--- src/rtl/fu_mul_pipe_if.sv ---
// Handshake bundle for the pipelined multiply unit: issue side (in_*),
// result side (out_*) and the redirect flush.
interface fu_mul_pipe_if #(
    parameter int WIDTH = 32,
    parameter int TAG_W = 4
);
    logic             flush;
    logic             in_valid;
    logic             in_ready;
    logic [1:0]       in_op;
    logic [WIDTH-1:0] in_a;
    logic [WIDTH-1:0] in_b;
    logic [TAG_W-1:0] in_tag;
    logic             out_valid;
    logic             out_ready;
    logic [WIDTH-1:0] out_res;
    logic [TAG_W-1:0] out_tag;

    modport master (
        output flush, in_valid, in_op, in_a, in_b, in_tag, out_ready,
        input  in_ready, out_valid, out_res, out_tag
    );

    modport slave (
        input  flush, in_valid, in_op, in_a, in_b, in_tag, out_ready,
        output in_ready, out_valid, out_res, out_tag
    );
endinterface

--- src/rtl/fu_mul_pipe.sv ---
// Fully pipelined RV32M-style multiply unit (MUL/MULH/MULHSU/MULHU) with tag
// pass-through, whole-pipe stall on output back-pressure and synchronous flush.

module fu_mul_stage #(
    parameter int WIDTH = 32,
    parameter int TAG_W = 4
) (
    input  logic             clk,
    input  logic             rst,
    input  logic             flush_i,
    input  logic             en_i,
    input  logic             vld_i,
    input  logic [WIDTH-1:0] res_i,
    input  logic [TAG_W-1:0] tag_i,
    output logic             vld_o,
    output logic [WIDTH-1:0] res_o,
    output logic [TAG_W-1:0] tag_o
);
    logic             vld_q, vld_d;
    logic [WIDTH-1:0] res_q, res_d;
    logic [TAG_W-1:0] tag_q, tag_d;

    // Bubbles advance with the rest of the pipe; nothing is compacted.
    always_comb begin
        vld_d = vld_q;
        res_d = res_q;
        tag_d = tag_q;
        if (flush_i) begin
            vld_d = 1'b0;
        end else if (en_i) begin
            vld_d = vld_i;
            res_d = res_i;
            tag_d = tag_i;
        end
    end

    always_ff @(posedge clk or posedge rst) begin
        if (rst) begin
            vld_q <= 1'b0;
            res_q <= '0;
            tag_q <= '0;
        end else begin
            vld_q <= vld_d;
            res_q <= res_d;
            tag_q <= tag_d;
        end
    end

    assign vld_o = vld_q;
    assign res_o = res_q;
    assign tag_o = tag_q;
endmodule

module fu_mul_pipe #(
    parameter int WIDTH   = 32,
    parameter int LATENCY = 4,
    parameter int TAG_W   = 4
) (
    input  logic        clk,
    input  logic        rst,
    fu_mul_pipe_if.slave bus
);
    localparam logic [1:0] OP_MUL    = 2'b00;
    localparam logic [1:0] OP_MULH   = 2'b01;
    localparam logic [1:0] OP_MULHSU = 2'b10;

    logic                           stall;
    logic                           accept;
    logic [LATENCY:0]               vld_pipe;
    logic [LATENCY:0][WIDTH-1:0]    res_pipe;
    logic [LATENCY:0][TAG_W-1:0]    tag_pipe;

    logic                           a_sgn, b_sgn;
    logic signed [WIDTH:0]          a_ext, b_ext;
    logic signed [2*WIDTH+1:0]      a_x, b_x, prod;
    logic [WIDTH-1:0]               res0;

    assign stall        = vld_pipe[LATENCY] & ~bus.out_ready;
    assign bus.in_ready = ~stall & ~bus.flush;
    assign accept       = bus.in_valid & bus.in_ready;

    // One (WIDTH+1)-bit signed multiply covers all four variants; only the
    // extension of each operand and the half selected differ.
    always_comb begin
        a_sgn = (bus.in_op == OP_MULH) || (bus.in_op == OP_MULHSU);
        b_sgn = (bus.in_op == OP_MULH);
        a_ext = {a_sgn & bus.in_a[WIDTH-1], bus.in_a};
        b_ext = {b_sgn & bus.in_b[WIDTH-1], bus.in_b};
        a_x   = {{(WIDTH+1){a_ext[WIDTH]}}, a_ext};
        b_x   = {{(WIDTH+1){b_ext[WIDTH]}}, b_ext};
        prod  = a_x * b_x;
        res0  = (bus.in_op == OP_MUL) ? prod[WIDTH-1:0] : prod[2*WIDTH-1:WIDTH];
    end

    assign vld_pipe[0] = accept;
    assign res_pipe[0] = res0;
    assign tag_pipe[0] = bus.in_tag;

    for (genvar s = 1; s <= LATENCY; s++) begin : g_stg
        fu_mul_stage #(
            .WIDTH (WIDTH),
            .TAG_W (TAG_W)
        ) u_stg (
            .clk     (clk),
            .rst     (rst),
            .flush_i (bus.flush),
            .en_i    (~stall),
            .vld_i   (vld_pipe[s-1]),
            .res_i   (res_pipe[s-1]),
            .tag_i   (tag_pipe[s-1]),
            .vld_o   (vld_pipe[s]),
            .res_o   (res_pipe[s]),
            .tag_o   (tag_pipe[s])
        );
    end

    assign bus.out_valid = vld_pipe[LATENCY];
    assign bus.out_res   = res_pipe[LATENCY];
    assign bus.out_tag   = tag_pipe[LATENCY];
endmodule

--- src/flat_wrapper.sv ---
// flat-port wrapper written by rule: the top's interface ports become plain ports
module fu_mul_pipe_flat 
#(
    parameter int WIDTH   = 32,
    parameter int LATENCY = 4,
    parameter int TAG_W   = 4
)
  (clk, rst, bus_flush, bus_in_valid, bus_in_op, bus_in_a, bus_in_b, bus_in_tag, bus_out_ready, bus_in_ready, bus_out_valid, bus_out_res, bus_out_tag);
  fu_mul_pipe_if #(.WIDTH(WIDTH), .TAG_W(TAG_W)) bus_i ();
  input  logic clk;
  input  logic rst;
  input wire logic [$bits(bus_i.flush)-1:0] bus_flush;
  input wire logic [$bits(bus_i.in_valid)-1:0] bus_in_valid;
  input wire logic [$bits(bus_i.in_op)-1:0] bus_in_op;
  input wire logic [$bits(bus_i.in_a)-1:0] bus_in_a;
  input wire logic [$bits(bus_i.in_b)-1:0] bus_in_b;
  input wire logic [$bits(bus_i.in_tag)-1:0] bus_in_tag;
  input wire logic [$bits(bus_i.out_ready)-1:0] bus_out_ready;
  output wire logic [$bits(bus_i.in_ready)-1:0] bus_in_ready;
  output wire logic [$bits(bus_i.out_valid)-1:0] bus_out_valid;
  output wire logic [$bits(bus_i.out_res)-1:0] bus_out_res;
  output wire logic [$bits(bus_i.out_tag)-1:0] bus_out_tag;
  assign bus_i.flush = bus_flush;
  assign bus_i.in_valid = bus_in_valid;
  assign bus_i.in_op = bus_in_op;
  assign bus_i.in_a = bus_in_a;
  assign bus_i.in_b = bus_in_b;
  assign bus_i.in_tag = bus_in_tag;
  assign bus_i.out_ready = bus_out_ready;
  assign bus_in_ready = bus_i.in_ready;
  assign bus_out_valid = bus_i.out_valid;
  assign bus_out_res = bus_i.out_res;
  assign bus_out_tag = bus_i.out_tag;
  fu_mul_pipe #(.WIDTH(WIDTH), .LATENCY(LATENCY), .TAG_W(TAG_W)) u_core (.clk(clk), .rst(rst), .bus(bus_i));
endmodule
--- config.mk ---
export PLATFORM = asap7
export DESIGN_NAME = fu_mul_pipe_flat
export DESIGN_NICKNAME = d
export VERILOG_FILES = /design/src/rtl/fu_mul_pipe_if.sv /design/src/rtl/fu_mul_pipe.sv /design/src/flat_wrapper.sv
export SDC_FILE = /design/constraint.sdc
export NUM_CORES = 2
export LEC_CHECK = 0
export BUFFER_PORTS_ARGS = -buffer_cell BUFx3_ASAP7_75t_R
export CAP_MARGIN = 20
export CORE_MARGIN = 1.5
export CORE_UTILIZATION = 65
export CORNER = BC
export DETAILED_ROUTE_END_ITERATION = 8
export PLACE_DENSITY = 0.93
export SETUP_SLACK_MARGIN = 2.0
export SLEW_MARGIN = 20
export SYNTH_ARGS = -nofsm -noshare
export SYNTH_HDL_FRONTEND = slang
export SYNTH_HIERARCHICAL = 1
export SYNTH_MINIMUM_KEEP_SIZE = 0
export SYNTH_SLANG_ARGS = --single-unit
--- constraint.sdc ---
# times in ps, capacitances in fF
create_clock -name clk -period 1140 [get_ports clk]
set_input_delay 228 -clock clk [delete_from_list [all_inputs] [get_ports clk]]
set_output_delay 228 -clock clk [all_outputs]
set_load 2 [all_outputs]
==> metrics.yaml <==
sta:
  timing.slew.headroom_pct: 36.4
  finalCriticalPeriod_ps: 1020
  grt_setup_unrepaired: "no"
  fmax_ghz: 0.980
  timing.setup.tns_ps: 0
  timing.clock.skew_ps: 6.10
  finalCritPeriodShare_pct: 89.5
  finalSetupViolations: 0
  worstMarginPinSlew_ps: 204
  timing_max_transition_violations_final: 0
  timing_hold_violations_final: 0
  final_critical_path_setup_slack_ps: 120
clock_network:
  post-cts-setup-buffers: 0
  clkLatencyLatePin_ps: 59
  clock_sink_count: 148
  cts_max_path_buffers: 2
  cts_made_buffers: 17
  post_cts_hold_buffer_count: 0
  post_cts_resize_count: 0
  cts.root.buffer_cell: "BUFx8_ASAP7_75t_R"
  number_of_h_tree_levels: 4
  clock_transition_at_path_regs_ps: 10
  tritoncts: "built"
setup_path:
  reg2reg_to: "u_core/g_stg[1].u_stg/tag_o[3]$_DFFE_PP0P_"
  worstPathArrival_ps: 1069
  startpoint_to_endpoint_class_of_the_critical_path: "input port to flop"
  cp_common_cell: "FAx1_ASAP7_75t_R"
  timing.rr.start: "u_core/g_stg[4].u_stg/vld_o$_DFFE_PP0P_"
  cp_slowest_cell: "FAx1_ASAP7_75t_R"
  critical_path.max_fanout: 18
  worst_path_largest_cell_delay_ps: 67
  setup.worst_path.start: "bus_in_op[0]"
  cp.required_ps: 1189
  worstRegToRegCells: 5
  crit_end: "u_core/g_stg[1].u_stg/res_o[30]$_DFFE_PP0P_"
  timing.critical_path.to_type: "flop"
  critical_path.startpoint_type: "input port"
  setup.reg_to_reg.worst_slack_ps: 918
global_routing:
  grt_start_max_net_pins: 74
  grt-ovfl-total: 0
  gr-usage-m2_pct: 30.0
  grt-busiest-layer: "M3"
  grt_first_pass_wirelength_um: 22000
  grt.total_usage_pct: 14.0
  gr-usage-m3_pct: 30.6
  number_of_global_route_vias_before_repair: 44942
  grt.m4_usage_pct: 4.68
synth:
  netlist_area_um2: 643
  synth_cells: 6063
  synth.lib_cells_used.distinct: 44
  seq_area_frac_synth_pct: 8.73
  syn_area_per_cell_um2: 0.106
  ys_dominant_reg_cell: "DFFASRHQNx1_ASAP7_75t_R"
  synth_warnings: 37
  ys_seq_elements: 148
  async_reset_ff_share_pct: 100
final_layout:
  layout.cells.most_common: "INVx1_ASAP7_75t_R"
  regArea_um2: 56.1
  n_fill_cell: 3873
  final_net_count: 7133
  postLayoutCoreUtil_pct: 66.3
  commonest_cells_after_routing_fill_and_taps_aside: "INVx1_ASAP7_75t_R (2004), FAx1_ASAP7_75t_R (1025), AND2x2_ASAP7_75t_R (1010), XNOR2x2_ASAP7_75t_R (212), OA21x2_ASAP7_75t_R (201)"
  areaGrowthSynthToFinish_pct: 1.47
  post_route_cells_drive_above_1_share_pct: 32.6
  multi_input_area_um2: 472
  num_antenna_cells: 0
placed_design:
  pre_cts_ws_ps: 75.3
  numPortBuffers: 112
  gpl.final_weighted_congestion: 0.635
  dp.final_hpwl_um: 11100
detailed_routing:
  num_vias: 44802
  detailed_route_wire_length_per_cell_um: 2.12
  routed_via_density: 7.07
  wirelength_um: 13500
  drt.antenna.violating_nets: 0
  first_iter_violations: 1313
  route.detailed.drc: 0
  drt_pre_antenna_iters: 5
floorplan:
  dieArea_mm2: 0.00119
  start_util_pct: 65.3
  floorplan.io_pins: 113
  die_width_um: 34.4
  rows: 116
  height_of_the_die_um: 34.4
  core_um2: 984
flow_run:
  drv.max_cap_violation_count: 0
worst_hold_path:
  min-delay-path-class: "flop to flop"
outcome:
  run_status: "complete, no violations"
## layout make-up
cell class,instances,area share (%)
multi-input combinational,3566,72.3
inverter,2013,13.5
sequential,148,8.60
timing repair buffer,139,2.09
tap,291,1.30
tie,148,0.993
clock buffer,21,0.939
clock inverter,11,0.197
## Yosys cell counts, types with 2 or more instances
cell type	number	share of area, %
OAI22x1_ASAP7_75t_R	2	0.045
AO221x1_ASAP7_75t_R	4	0.091
NAND2x1_ASAP7_75t_R	165	2.2
BUFx2_ASAP7_75t_R	298	3.4
INVx1_ASAP7_75t_R	2004	14
AND2x4_ASAP7_75t_R	7	0.16
AO21x1_ASAP7_75t_R	136	1.9
NAND3x1_ASAP7_75t_R	2	0.050
OA22x2_ASAP7_75t_R	4	0.091
OA211x2_ASAP7_75t_R	48	0.87
OR2x2_ASAP7_75t_R	54	0.74
INVx2_ASAP7_75t_R	5	0.045
FAx1_ASAP7_75t_R	1025	33
AO22x1_ASAP7_75t_R	6	0.12
NOR3x1_ASAP7_75t_R	3	0.075
AND4x1_ASAP7_75t_R	16	0.25
TIEHIx1_ASAP7_75t_R	4	0.027
BUFx3_ASAP7_75t_R	5	0.068
AOI21x1_ASAP7_75t_R	15	0.27
OAI21x1_ASAP7_75t_R	17	0.31
XNOR2x2_ASAP7_75t_R	212	5.3
OR4x1_ASAP7_75t_R	3	0.048
AO32x1_ASAP7_75t_R	33	0.60
OA21x2_ASAP7_75t_R	201	3.2
XOR2x2_ASAP7_75t_R	160	4.0
DFFASRHQNx1_ASAP7_75t_R	148	8.7
INVx3_ASAP7_75t_R	4	0.045
XNOR2x1_ASAP7_75t_R	5	0.14
AND2x2_ASAP7_75t_R	1010	14
NOR2x1_ASAP7_75t_R	96	1.3
MAJx2_ASAP7_75t_R	89	1.8
BUFx6f_ASAP7_75t_R	28	0.64
OR3x1_ASAP7_75t_R	177	2.4
AND3x1_ASAP7_75t_R	67	0.91
## metrics by stage
stage / hold slack (ps) / instances / area, um2
floorplan: 47.6 / 6207 / 649
global placement: 48.5 / 6295 / 642
detailed placement: 48.8 / 6297 / 643
CTS: 49.1 / 6329 / 650
global route: 50.2 / 6337 / 652
finish: 49.1 / 6337 / 652
## critical path, delay by kind of cell
| family | cells | cell delay, ps |
|---|---|---|
| AOI/OAI and AO/OA | 7 | 112 |
| adders and majority gates | 9 | 305 |
| buffers and inverters | 5 | 123 |
| and+or+nand+nor | 6 | 134 |
| xor gates and xnor gates | 4 | 145 |
## flip-flops by register name, summed over array words and instances, names as in the netlist
signal,flops
u_core/g_stg.u_stg/res_o,128
u_core/g_stg.u_stg/vld_o,4
u_core/g_stg.u_stg/tag_o,16
## logic make-up after synthesis
group	synth area share [%]
flip-flops	8.73
AND/OR/NAND/NOR	22.0
buffers and inverters	17.8
adder cells (fa/ha/maj)	34.4
AO/OA/AOI/OAI	7.59
XOR/XNOR	9.45
other	0.0272
## worst min-delay path by stage
stage | slack, ps | start | cells after the start | endpoint
floorplan | 48 | u_core/g_stg[1].u_stg/res_o[0]$_DFFE_PP0P_ | 2 | u_core/g_stg[1].u_stg/res_o[0]$_DFFE_PP0P_
global placement | 49 | u_core/g_stg[1].u_stg/tag_o[2]$_DFFE_PP0P_ | 2 | u_core/g_stg[1].u_stg/tag_o[2]$_DFFE_PP0P_
detailed placement | 49 | u_core/g_stg[1].u_stg/res_o[14]$_DFFE_PP0P_ | 2 | u_core/g_stg[1].u_stg/res_o[14]$_DFFE_PP0P_
CTS | 49 | u_core/g_stg[1].u_stg/tag_o[2]$_DFFE_PP0P_ | 2 | u_core/g_stg[1].u_stg/tag_o[2]$_DFFE_PP0P_
global route | 50 | u_core/g_stg[3].u_stg/tag_o[0]$_DFFE_PP0P_ | 2 | u_core/g_stg[3].u_stg/tag_o[0]$_DFFE_PP0P_
finish | 49 | u_core/g_stg[1].u_stg/tag_o[2]$_DFFE_PP0P_ | 2 | u_core/g_stg[1].u_stg/tag_o[2]$_DFFE_PP0P_
## layer usage
metal,routed length [um],vias to the layer above
M7,0,-
M6,7,0
M5,400,10
M4,2420,369
M3,7150,4641
M2,3480,25173
M1,-,14609
Power is left out: the tool's default activity adds up to more than one toggle a clock period on the data nets, which glitch-free logic cannot reach.
